===== src/rtl/object_buffer.sv =====
// Per-frame object FIFO feeding task_dispatcher; head object broadcast to units.
// Optional OBJECT_BUFFER_STATS_EN adds the frame_objs pop counter output.
module object_buffer #(
    parameter int OBJ_WIDTH = 64,
    parameter int DEPTH     = 32
) (
    input  logic                   clk,
    input  logic                   rst,
    input  logic                   wr_valid,
    output logic                   wr_ready,
    input  logic [OBJ_WIDTH-1:0]   wr_data,
    input  logic                   wr_last,
    input  logic                   next_object,
    input  logic                   swap,
    output logic                   obj_valid,
    output logic                   obj_start,
    output logic [OBJ_WIDTH-1:0]   obj_data,
    output logic                   read_end,
`ifdef OBJECT_BUFFER_STATS_EN
    output logic [15:0]            frame_objs,
`endif
    output logic [$clog2(DEPTH):0] fill
);

    localparam int AW = $clog2(DEPTH);
    localparam logic [AW:0] FULL_CNT = (AW+1)'(DEPTH);

    typedef enum logic [1:0] {
        EMPTY,
        PRESENT,
        DRAINED
    } state_t;

    logic [OBJ_WIDTH:0] mem [DEPTH];
    logic [OBJ_WIDTH:0] head;
    logic [AW-1:0]      wr_ptr;
    logic [AW-1:0]      rd_ptr;
    logic [AW:0]        fill_nxt;
    logic               nobj_q;
    logic               push;
    logic               pop;
    state_t             state;

    assign wr_ready = (fill != FULL_CNT);
    assign push     = wr_valid & wr_ready;
    assign pop      = (state == PRESENT) & next_object & ~nobj_q;
    assign head     = mem[rd_ptr];
    assign obj_data = obj_valid ? head[OBJ_WIDTH-1:0] : '0;

    always_comb begin
        fill_nxt = fill;
        if (push && !pop)
            fill_nxt = fill + 1'b1;
        else if (pop && !push)
            fill_nxt = fill - 1'b1;
    end

    // Storage has no reset; contents are only read once counted in fill.
    always_ff @(posedge clk) begin
        if (push)
            mem[wr_ptr] <= {wr_last, wr_data};
    end

    always_ff @(posedge clk) begin
        if (rst) begin
            state     <= EMPTY;
            wr_ptr    <= '0;
            rd_ptr    <= '0;
            fill      <= '0;
            nobj_q    <= 1'b0;
            obj_valid <= 1'b0;
            obj_start <= 1'b0;
            read_end  <= 1'b0;
        end else begin
            nobj_q    <= next_object;
            fill      <= fill_nxt;
            obj_start <= 1'b0;
            if (push)
                wr_ptr <= wr_ptr + 1'b1;
            if (pop)
                rd_ptr <= rd_ptr + 1'b1;
            unique case (state)
                EMPTY: begin
                    if (fill != '0) begin
                        state     <= PRESENT;
                        obj_valid <= 1'b1;
                        obj_start <= 1'b1;
                    end
                end
                PRESENT: begin
                    if (pop) begin
                        if (head[OBJ_WIDTH]) begin
                            state     <= DRAINED;
                            obj_valid <= 1'b0;
                            read_end  <= 1'b1;
                        end else if (fill_nxt != '0) begin
                            obj_start <= 1'b1;
                        end else begin
                            state     <= EMPTY;
                            obj_valid <= 1'b0;
                        end
                    end
                end
                DRAINED: begin
                    if (swap) begin
                        read_end <= 1'b0;
                        if (fill != '0) begin
                            state     <= PRESENT;
                            obj_valid <= 1'b1;
                            obj_start <= 1'b1;
                        end else begin
                            state <= EMPTY;
                        end
                    end
                end
                default: state <= EMPTY;
            endcase
        end
    end

`ifdef OBJECT_BUFFER_STATS_EN
    always_ff @(posedge clk) begin
        if (rst)
            frame_objs <= '0;
        else if (state == DRAINED && swap)
            frame_objs <= '0;
        else if (pop && frame_objs != 16'hFFFF)
            frame_objs <= frame_objs + 1'b1;
    end
`endif

endmodule


===== config.mk =====
export PLATFORM = ihp-sg13g2
export DESIGN_NAME = object_buffer
export DESIGN_NICKNAME = d
export VERILOG_FILES = /design/src/rtl/object_buffer.sv
export SDC_FILE = /design/constraint.sdc
export NUM_CORES = 2
export LEC_CHECK = 0
export BUFFER_PORTS_ARGS = -buffer_cell sg13g2_buf_2
export CORE_AREA = 30 30 671 1153
export CTS_CLUSTER_DIAMETER = 30
export DETAILED_ROUTE_END_ITERATION = 7
export DIE_AREA = 0 0 701 1183
export MAX_ROUTING_LAYER = Metal4
export SYNTH_ARGS = -nofsm -noshare
export SYNTH_HDL_FRONTEND = slang
export SYNTH_SLANG_ARGS = --single-unit

===== constraint.sdc =====
create_clock -name clk -period 2.4 [get_ports clk]
set_clock_uncertainty 0.1 [all_clocks]
set_input_delay 0.48 -clock clk [delete_from_list [all_inputs] [get_ports clk]]
set_output_delay 0.48 -clock clk [all_outputs]
set_load 0.01 [all_outputs]

===== ihp-sg13g2_excerpts/config.mk =====
# From ihp-sg13g2/config.mk (excerpt)
# A value set with ?= is a default, which the design's own settings replace.
export DONT_USE_CELLS += \
sg13g2_lgcp_1 \
sg13g2_sighold \
sg13g2_slgcp_1 \
sg13g2_dfrbp_2
export IO_PLACER_V ?= Metal2
export IO_PLACER_H ?= Metal3
export CORE_MARGIN ?= 17.5
export PLACE_DENSITY ?= 0.65
export MIN_ROUTING_LAYER    ?= Metal2
export MAX_ROUTING_LAYER    ?= Metal5

===== ihp-sg13g2_excerpts/tech.lef =====
# From ihp-sg13g2/lef/sg13g2_tech.lef (excerpt)
LAYER Metal1
  TYPE ROUTING ;
  DIRECTION HORIZONTAL ;
  PITCH 0.42 ;
  WIDTH 0.16 ;
END Metal1
LAYER Metal2
  TYPE ROUTING ;
  DIRECTION VERTICAL ;
  PITCH 0.48 ;
  WIDTH 0.20 ;
END Metal2
LAYER Metal3
  TYPE ROUTING ;
  DIRECTION HORIZONTAL ;
  PITCH 0.42 ;
  WIDTH 0.20 ;
END Metal3
LAYER Metal4
  TYPE ROUTING ;
  DIRECTION VERTICAL ;
  PITCH 0.48 ;
  WIDTH 0.20 ;
END Metal4
LAYER Metal5
  TYPE ROUTING ;
  DIRECTION HORIZONTAL ;
  PITCH 0.42 ;
  WIDTH 0.20 ;
END Metal5
# From ihp-sg13g2/lef/sg13g2_stdcell.lef (excerpt)
SITE CoreSite
  CLASS CORE ;
  SIZE 0.48 BY 3.78 ;
END CoreSite

===== ihp-sg13g2_excerpts/setRC.tcl =====
# From ihp-sg13g2/setRC.tcl (excerpt)
# kohm/um and pF/um, for estimates until the routed wires are extracted.
set_layer_rc -layer Metal2 -resistance 2.53519E-03 -capacitance 1.69121E-04
set_layer_rc -layer Metal3 -resistance 1.54329E-03 -capacitance 1.82832E-04
set_layer_rc -layer Metal4 -resistance 6.31424E-04 -capacitance 1.66454E-04
set_layer_rc -layer Metal5 -resistance 6.84051E-04 -capacitance 8.57431E-05
set_wire_rc -signal -resistance 2.07259E-03 -capacitance 1.73072E-04
set_wire_rc -clock -resistance 2.48603E-03 -capacitance 1.44812E-04

===== ihp-sg13g2_excerpts/cells.lib =====
/* Excerpt of the cell library that the flow read, with its values unchanged. It holds, for a
   selection of cell families, the type with the most instances after synthesis. It also covers part
   of the worst setup path after synthesis. Delay tables are given for some arcs of that path, cut
   to the rows and columns near its slews and loads. The other tables are samples, cut to their
   first index points. Other cells, attributes and tables are omitted. */
/* ihp-sg13g2/lib/sg13g2_stdcell_typ_1p20V_25C.lib */
library (sg13g2_stdcell_typ_1p20V_25C) {
  delay_model : table_lookup;
  capacitive_load_unit (1,pf);
  leakage_power_unit : "1pW";
  time_unit : "1ns";
  voltage_unit : "1V";
  nom_temperature : 25;
  nom_voltage : 1.2;
  operating_conditions (sg13g2_stdcell_typ_1p20V_25C) {
    process : 1;
    temperature : 25;
    voltage : 1.2;
  }
  power_lut_template (POWER_7x7ds1) {
    variable_1 : input_transition_time;
    variable_2 : total_output_net_capacitance;
  }
  lu_table_template (TIMING_DELAY_7x7ds1) {
    variable_1 : input_net_transition;
    variable_2 : total_output_net_capacitance;
  }
  power_lut_template (passive_POWER_7x1ds1) {
    variable_1 : input_transition_time;
  }
  cell (sg13g2_and2_1) {
    area : 9.072;
    pin (X) {
      direction : "output";
      function : "(A*B)";
      timing () {
        related_pin : "B";
        timing_sense : positive_unate;
        timing_type : combinational;
        cell_fall (TIMING_DELAY_7x7ds1) {
          index_1 ("0.0186, 0.0966");
          index_2 ("0.001, 0.0234");
          values ( \
            "0.0614448, 0.117965", \
            "0.0973659, 0.155017" \
          );
        }
      }
    }
    pin (A) {
      direction : "input";
      capacitance : 0.00254256;
    }
    pin (B) {
      direction : "input";
      capacitance : 0.00253612;
    }
  }
  cell (sg13g2_buf_1) {
    area : 7.2576;
    cell_leakage_power : 110.317;
    pin (X) {
      direction : "output";
      function : "A";
    }
    pin (A) {
      direction : "input";
      capacitance : 0.00226339;
    }
  }
  cell (sg13g2_buf_8) {
    area : 23.5872;
    pin (X) {
      direction : "output";
      function : "A";
      timing () {
        related_pin : "A";
        timing_sense : positive_unate;
        timing_type : combinational;
        cell_rise (TIMING_DELAY_7x7ds1) {
          index_1 ("0.0186, 0.0966");
          index_2 ("0.001, 0.1872");
          values ( \
            "0.0558704, 0.128711", \
            "0.0936785, 0.167695" \
          );
        }
      }
    }
    pin (A) {
      direction : "input";
      capacitance : 0.00856578;
    }
  }
  cell (sg13g2_dfrbpq_1) {
    area : 48.9888;
    cell_leakage_power : 510.516;
    pin (Q) {
      direction : "output";
      function : "IQ";
      timing () {
        related_pin : "CLK";
        timing_sense : non_unate;
        timing_type : rising_edge;
        cell_rise (TIMING_DELAY_7x7ds1) {
          index_1 ("0.0186, 0.0966");
          index_2 ("0.001, 0.0234");
          values ( \
            "0.156312, 0.221556", \
            "0.193883, 0.259702" \
          );
        }
      }
    }
    pin (CLK) {
      direction : "input";
      capacitance : 0.00276968;
      internal_power () {
        rise_power (passive_POWER_7x1ds1) {
          index_1 ("0.0186, 0.0966");
          values ( \
            "0.0110468, 0.0106605" \
          );
        }
      }
    }
    pin (D) {
      direction : "input";
      capacitance : 0.00141962;
    }
    pin (RESET_B) {
      direction : "input";
      capacitance : 0.00508666;
    }
    ff (IQ,IQN) {
      clear : "RESET_B'";
      clocked_on : "CLK";
      next_state : "D";
    }
  }
  cell (sg13g2_mux2_1) {
    area : 18.144;
    cell_leakage_power : 246.339;
    pin (X) {
      direction : "output";
      function : "(!S*A0)+(S*A1)";
      internal_power () {
        related_pin : "S";
        rise_power (POWER_7x7ds1) {
          index_1 ("0.0186, 0.0966, 0.174");
          index_2 ("0.001, 0.0234, 0.039");
          values ( \
            "0.00907677, 0.00945737, 0.00948487", \
            "0.00898543, 0.00934673, 0.00940513", \
            "0.00895423, 0.00924473, 0.00930633" \
          );
        }
      }
    }
    pin (A0) {
      direction : "input";
      capacitance : 0.00278055;
    }
    pin (A1) {
      direction : "input";
      capacitance : 0.00288461;
    }
    pin (S) {
      direction : "input";
      capacitance : 0.00505031;
    }
  }
  cell (sg13g2_mux4_1) {
    area : 38.1024;
    pin (X) {
      direction : "output";
      function : "(A0*(!S0*!S1))+(A1*(S0*!S1))+(A2*(!S0*S1))+(A3*(S0*S1))";
      timing () {
        related_pin : "A1";
        timing_sense : positive_unate;
        timing_type : combinational;
        cell_fall (TIMING_DELAY_7x7ds1) {
          index_1 ("0.0186, 0.0966, 0.174");
          index_2 ("0.001, 0.0234");
          values ( \
            "0.161784, 0.241322", \
            "0.192336, 0.271941", \
            "0.216692, 0.296882" \
          );
        }
      }
    }
    pin (A0) {
      direction : "input";
      capacitance : 0.0027824;
    }
    pin (A1) {
      direction : "input";
      capacitance : 0.00275974;
    }
    pin (A2) {
      direction : "input";
      capacitance : 0.00278105;
    }
    pin (A3) {
      direction : "input";
      capacitance : 0.00284281;
    }
    pin (S0) {
      direction : "input";
      capacitance : 0.00824878;
    }
    pin (S1) {
      direction : "input";
      capacitance : 0.00501805;
    }
  }
}

Yosys cells after proc, flatten, opt, wreduce, memory -nomap -nowiden. Memories as Yosys holds them, arrays and structs flattened. A register that Yosys moved wholly into a read port is not among the register bits. Cells that the tools add are included. Widths: inputs -> output; s select.

Register bits: 22. Bits in latches: 0. Bits in writable memories: 2080. Memory bits (read-only): 0. Bits of input ports: 70. Output and inout bits: 74. Memories: 1.

Memory list: mem (words 32, bits a word 65, read ports 1, clocked after memory_dff 1, write ports 1, RTL line 34) `logic [OBJ_WIDTH:0] mem [DEPTH];`.

Add/sub/neg operators: 4. $mul: 0. Div/mod/pow operators: 0. $lt $le $gt $ge: 0. Equality and inequality tests: 8. Shifts and indexed selects: 0. Mux-type cells: 30. Bitwise gates (word level): 4. Reduce and logical (&&, ||, !) cells: 12.

Operators with widths (number): $mux 64 (1); $mux 1 (16); $mux 6 (2); $reduce_and 4->1 (3); $reduce_bool 6->1 (2); $add 5x1->5 const B (2); $mux 2 (5); $mux 5 (2); $ne 2x2->1 const B (4); $add 6x1->6 const B (1); $ne 6x6->1 const B (1); $pmux 1 s3 (2); $pmux 2 s3 (1); $sub 6x1->6 const B (1); $and 1x1->1 (3); $ne 3x3->1 const B (1); $reduce_bool 3->1 (1); $eq 2x1->1 const B (1); $eq 2x2->1 const B (1); $logic_and 1x1->1 (2); $logic_not 1->1 (2); $logic_not 2->1 (1); $pmux 1 s2 (1); $reduce_bool 2->1 (1); $not 1->1 (1).

Longest topological paths before layout.
Word-level depth: 11. Gate-level depth with buffers: 14.

Least setup slack after synthesis. OpenSTA, ideal clock, no wires.

Path kind: register to output. Start: register with a tool-made name. End: output obj_data[1]. Arrival time: 1.398 ns. Required time: 1.820 ns. Setup slack: 0.422 ns. Cell stages (with the launch flop): 10. Cell sequence: dfrbpq_1 > buf_2 > buf_4 > buf_8 > buf_2 > buf_2 > mux4_1 > mux4_1 > mux2_1 > and2_1.

RTL lines: to (decl) (RTL line 17) `output logic [OBJ_WIDTH-1:0] obj_data,`.

Cells and area after synthesis, for the excerpt's cell types.
Instances and area: mux2_1 (number 2157, area 39136.6 sq um); dfrbpq_1 (number 2107, area 103219.4 sq um); mux4_1 (number 643, area 24499.8 sq um); buf_1 (number 339, area 2460.3 sq um); buf_8 (number 170, area 4009.8 sq um); and2_1 (number 67, area 607.8 sq um); types not in the excerpt (31) (number 388, area 4742.8 sq um); all cells (number 5871, area 178676.6 sq um).

Slew, load and delay along the worst setup path after synthesis. OpenSTA, ideal clock, no wires.

Path kind: register to output. Clock arrival at the launching flip-flop: 0.0000 ns.

Arcs: dfrbpq_1 (timing arc CLK->Q, transitions rise->rise, slew at the input 0.0000 ns, fanout 1, output load 0.0027 pF, cell delay 0.1522 ns, arrival at the output 0.1522 ns); buf_2 (timing arc A->X, transitions rise->rise, slew at the input 0.0235 ns, fanout 2, output load 0.0137 pF, cell delay 0.0779 ns, arrival at the output 0.2301 ns); buf_4 (timing arc A->X, transitions rise->rise, slew at the input 0.0398 ns, fanout 8, output load 0.0485 pF, cell delay 0.1211 ns, arrival at the output 0.3512 ns); buf_8 (timing arc A->X, transitions rise->rise, slew at the input 0.0647 ns, fanout 9, output load 0.0275 pF, cell delay 0.0887 ns, arrival at the output 0.4399 ns); buf_2 (timing arc A->X, transitions rise->rise, slew at the input 0.0292 ns, fanout 7, output load 0.0198 pF, cell delay 0.0900 ns, arrival at the output 0.5299 ns); buf_2 (timing arc A->X, transitions rise->rise, slew at the input 0.0519 ns, fanout 10, output load 0.0983 pF, cell delay 0.2147 ns, arrival at the output 0.7446 ns); mux4_1 (timing arc S0->X, transitions rise->fall, slew at the input 0.2082 ns, fanout 1, output load 0.0027 pF, cell delay 0.2740 ns, arrival at the output 1.0187 ns); mux4_1 (timing arc A1->X, transitions fall->fall, slew at the input 0.0404 ns, fanout 1, output load 0.0028 pF, cell delay 0.1768 ns, arrival at the output 1.1955 ns); mux2_1 (timing arc A1->X, transitions fall->fall, slew at the input 0.0407 ns, fanout 1, output load 0.0025 pF, cell delay 0.1110 ns, arrival at the output 1.3065 ns); and2_1 (timing arc B->X, transitions fall->fall, slew at the input 0.0342 ns, fanout 1, output load 0.0100 pF, cell delay 0.0914 ns, arrival at the output 1.3979 ns).

Arrival time: 1.3979 ns. Required time: 1.8200 ns. Setup slack: 0.4221 ns.

==> results.cfg <==
[status]
status = finished with violations
violations = setup timing

[grt]
grt_max_degree = 9
grt_util_metal2_pct = 15.3
grt_pass1_wl_mm = 555
use_metal3_pct = 9.06
grt_overflow = 0
top_usage_layer = Metal2
grt_pass1_vias = 60800
grt_antenna_before_repair = 40
grtUsageTotal_pct = 8.23
metal4_usage_pct = 0.132

[synth]
ys_types = 37
syn_inst = 5871
synthTopCellsByArea = dfrbpq_1 (58%), mux2_1 (22%), mux4_1 (14%), buf_8 (2.2%), buf_1 (1.4%)
synth_most_common_cell = mux2_1
yosysTopAreaCell = dfrbpq_1
ys_seq_area_share_pct = 57.8
synth_area_sq_mm = 0.179
synth_ff_type = dfrbpq_1
yosysWarningCount = 1
synth_common_cells = mux2_1 (2,157), dfrbpq_1 (2,107), mux4_1 (643)
synth_top_area_share_pct = 57.8
yosys_register_bits = 2107
synth.avg_cell_area_sq_um = 30.4

[sta]
fin_ws_ps = -193
hold_viol = 0
fin_setup_tns_ps = -7070
finalCritPeriodShare_pct = 108
post-route-min-period_ps = 2590
max_freq_mhz = 386
drv_fanout = 0
setup_viol = 64
tightest_slew_ps = 486
maxSlewHeadroom_pct = 80.6
finalMaxSlewViolations = 0
rsz0062_at_grt = yes
holdWs_ps = 206

[cells_and_area]
final_util_pct = 31.5
nNetsFinal = 9105
drive_above_1_share_pct = 15.3
syn_to_final_growth_pct = 26.8

[power_and_ir_drop]
static-leakage-power_uw = 32.6
pwr_density_cell_mw_per_mm2 = 454
peakVddDrop_mv = 12.7

[routing]
routedWlPerCell_microns = 42.6
wl_mm = 397
drt_iter0_drc = 2727
detail_route.first_pass.iterations = 5
metal4_length_mm = 6.84
vias = 55800
ant_nets = 0
wl_metal3_mm = 166
post-route-drc-count = 0
viasPerCell = 5.98
wl_metal2_mm = 224

[die]
rows = 297
n_tap_cell = 0
die_w_microns = 701
top_level_ports = 144
start_util_pct = 24.9
core_sq_mm = 0.719
fp.dieArea_sq_mm = 0.829
die_y_mm = 1.18

[hold_path]
hold_depth = 2
hold_path.class = register to register

[clock_network]
cts_buffer_depth = 4
ctsHtreeMaxLevel = 6
path_clk_slew_ps = 20
worstSkewPairLatency_ps = 470
clockRootBuffer = buf_16
cts_buffers = 431
cts.sinks = 2107
cts_tree = done

[critical_path]
slowest_stage = mux4_1
cp_data_arrival_time_ps = 2010
cp_max_fo = 7
cp_cell_sequence = buf_16 > buf_8 > buf_16 > buf_8 > mux4_1 > mux4_1 > mux2_2 > and2_1 > buf_2
cpPeakStageDelay_ps = 280
worstRegToRegCells = 9
critPathLaunchType = register
critPathKind = register to output pin
critPathCaptureType = output pin
cp.required_ps = 1820

[place]
gp_congestion = 0.577
io_buffer_count = 143
hpwl_mm = 297

[run]
drv_cap = 0
## through the flow
| step | worst slack (ps) | cell area, sq um | power (uW) | cells |
|---|---|---|---|---|
| floorplan | 422 | 194000 | 56400 | 7977 |
| global placement | 97.0 | 197000 | 58900 | 8476 |
| detailed placement | 68.4 | 197000 | 59000 | 8476 |
| CTS | -509 | 225000 | 103000 | 9267 |
| global route | -644 | 227000 | 105000 | 9322 |
| finish | -193 | 227000 | 103000 | 9324 |
## state kept, by name (all words and copies together), names as in the netlist, named ones only
signal and cells:
wr_ptr 5, nobj_q 1, fill 6, state 2, obj_valid 1, read_end 1
rd_ptr 5, obj_start 1, mem 2080
## worst max-delay path: cells and delay by family, from the launching register on
kind                   cells  cell delay (ps)
and+or+nand+nor            1              100
muxes                      3              710
DFF                        1              230
buffers and inverters      5              490
## worst paths after layout
check                        startpoint                     to  slack, ps
setup reg to reg     fill[2]$_SDFF_PP0_  mem[14][16]$_DFFE_PP_        200
setup / recovery               register           obj_data[41]       -190
hold reg to reg   read_end$_SDFFE_PP0P_  read_end$_SDFFE_PP0P_        210
hold / removal    read_end$_SDFFE_PP0P_  read_end$_SDFFE_PP0P_        210
## power by group
part	total (uW)	internal, uW	switching (uW)
Sequential	51500	50700	846
Combinational	7410	4180	3230
Clock	43900	30700	13300
Total	103000	85500	17300
## cell usage in the layout, fill, tap and decap left out, drive strengths merged, types with 4 or more instances in the layout
| cell type | n |
|---|---|
| a21oi | 13 |
| a221oi | 4 |
| and2 | 67 |
| antennanp | 24 |
| buf | 1804 |
| dfrbpq | 2107 |
| dlygate4sd3 | 68 |
| inv | 178 |
| mux2 | 2157 |
| mux4 | 643 |
| nand2 | 33 |
| nand2b | 8 |
| nand3 | 7 |
| nor2 | 43 |
| nor2b | 7 |
| nor3 | 15 |
| nor4 | 4 |
| o21ai | 11 |
| tiehi | 2107 |
| xnor2 | 9 |
| xor2 | 5 |
## cell type report
type                       count  area [sq um]
inverter                      11          63.5
timing repair buffer        1341         17900
antenna                       24           131
fill                       44400        492000
sequential                  2107        103000
multi-input combinational   3036         66000
clock buffer                 531         22800
clock inverter               167          1210
tie                         2107         15300
## cells by family (layout without fill, tap and decap cells)
logic type	after synthesis	after routing	share of synthesized area (%)
compound gates	30	30	0.171
xor+xnor	14	14	0.114
buf+inv	727	2050	5.35
flops	2107	2107	57.8
mux	2800	2800	35.6
other cells	1	2131	0.00406
simple gates	192	192	0.980
## metal layers
layer	vias up	share of wire, %
Metal4	0	1.7
Metal3	623	42
Metal5	-	0
Metal2	26300	57
Metal1	28800	-
## what timing repair did
| item | CTS | global route |
|---|---|---|
| setup endpoints to repair | 64 | 66 |
| gates resized for setup | 336 | 87 |
| hold endpoints to repair | 242 | 8 |
| setup buffers | 30 | 41 |
| hold buffers | 64 | 4 |
| pin swaps | 4 | 1 |
No activity file was read; power rests on OpenSTA's default activity.
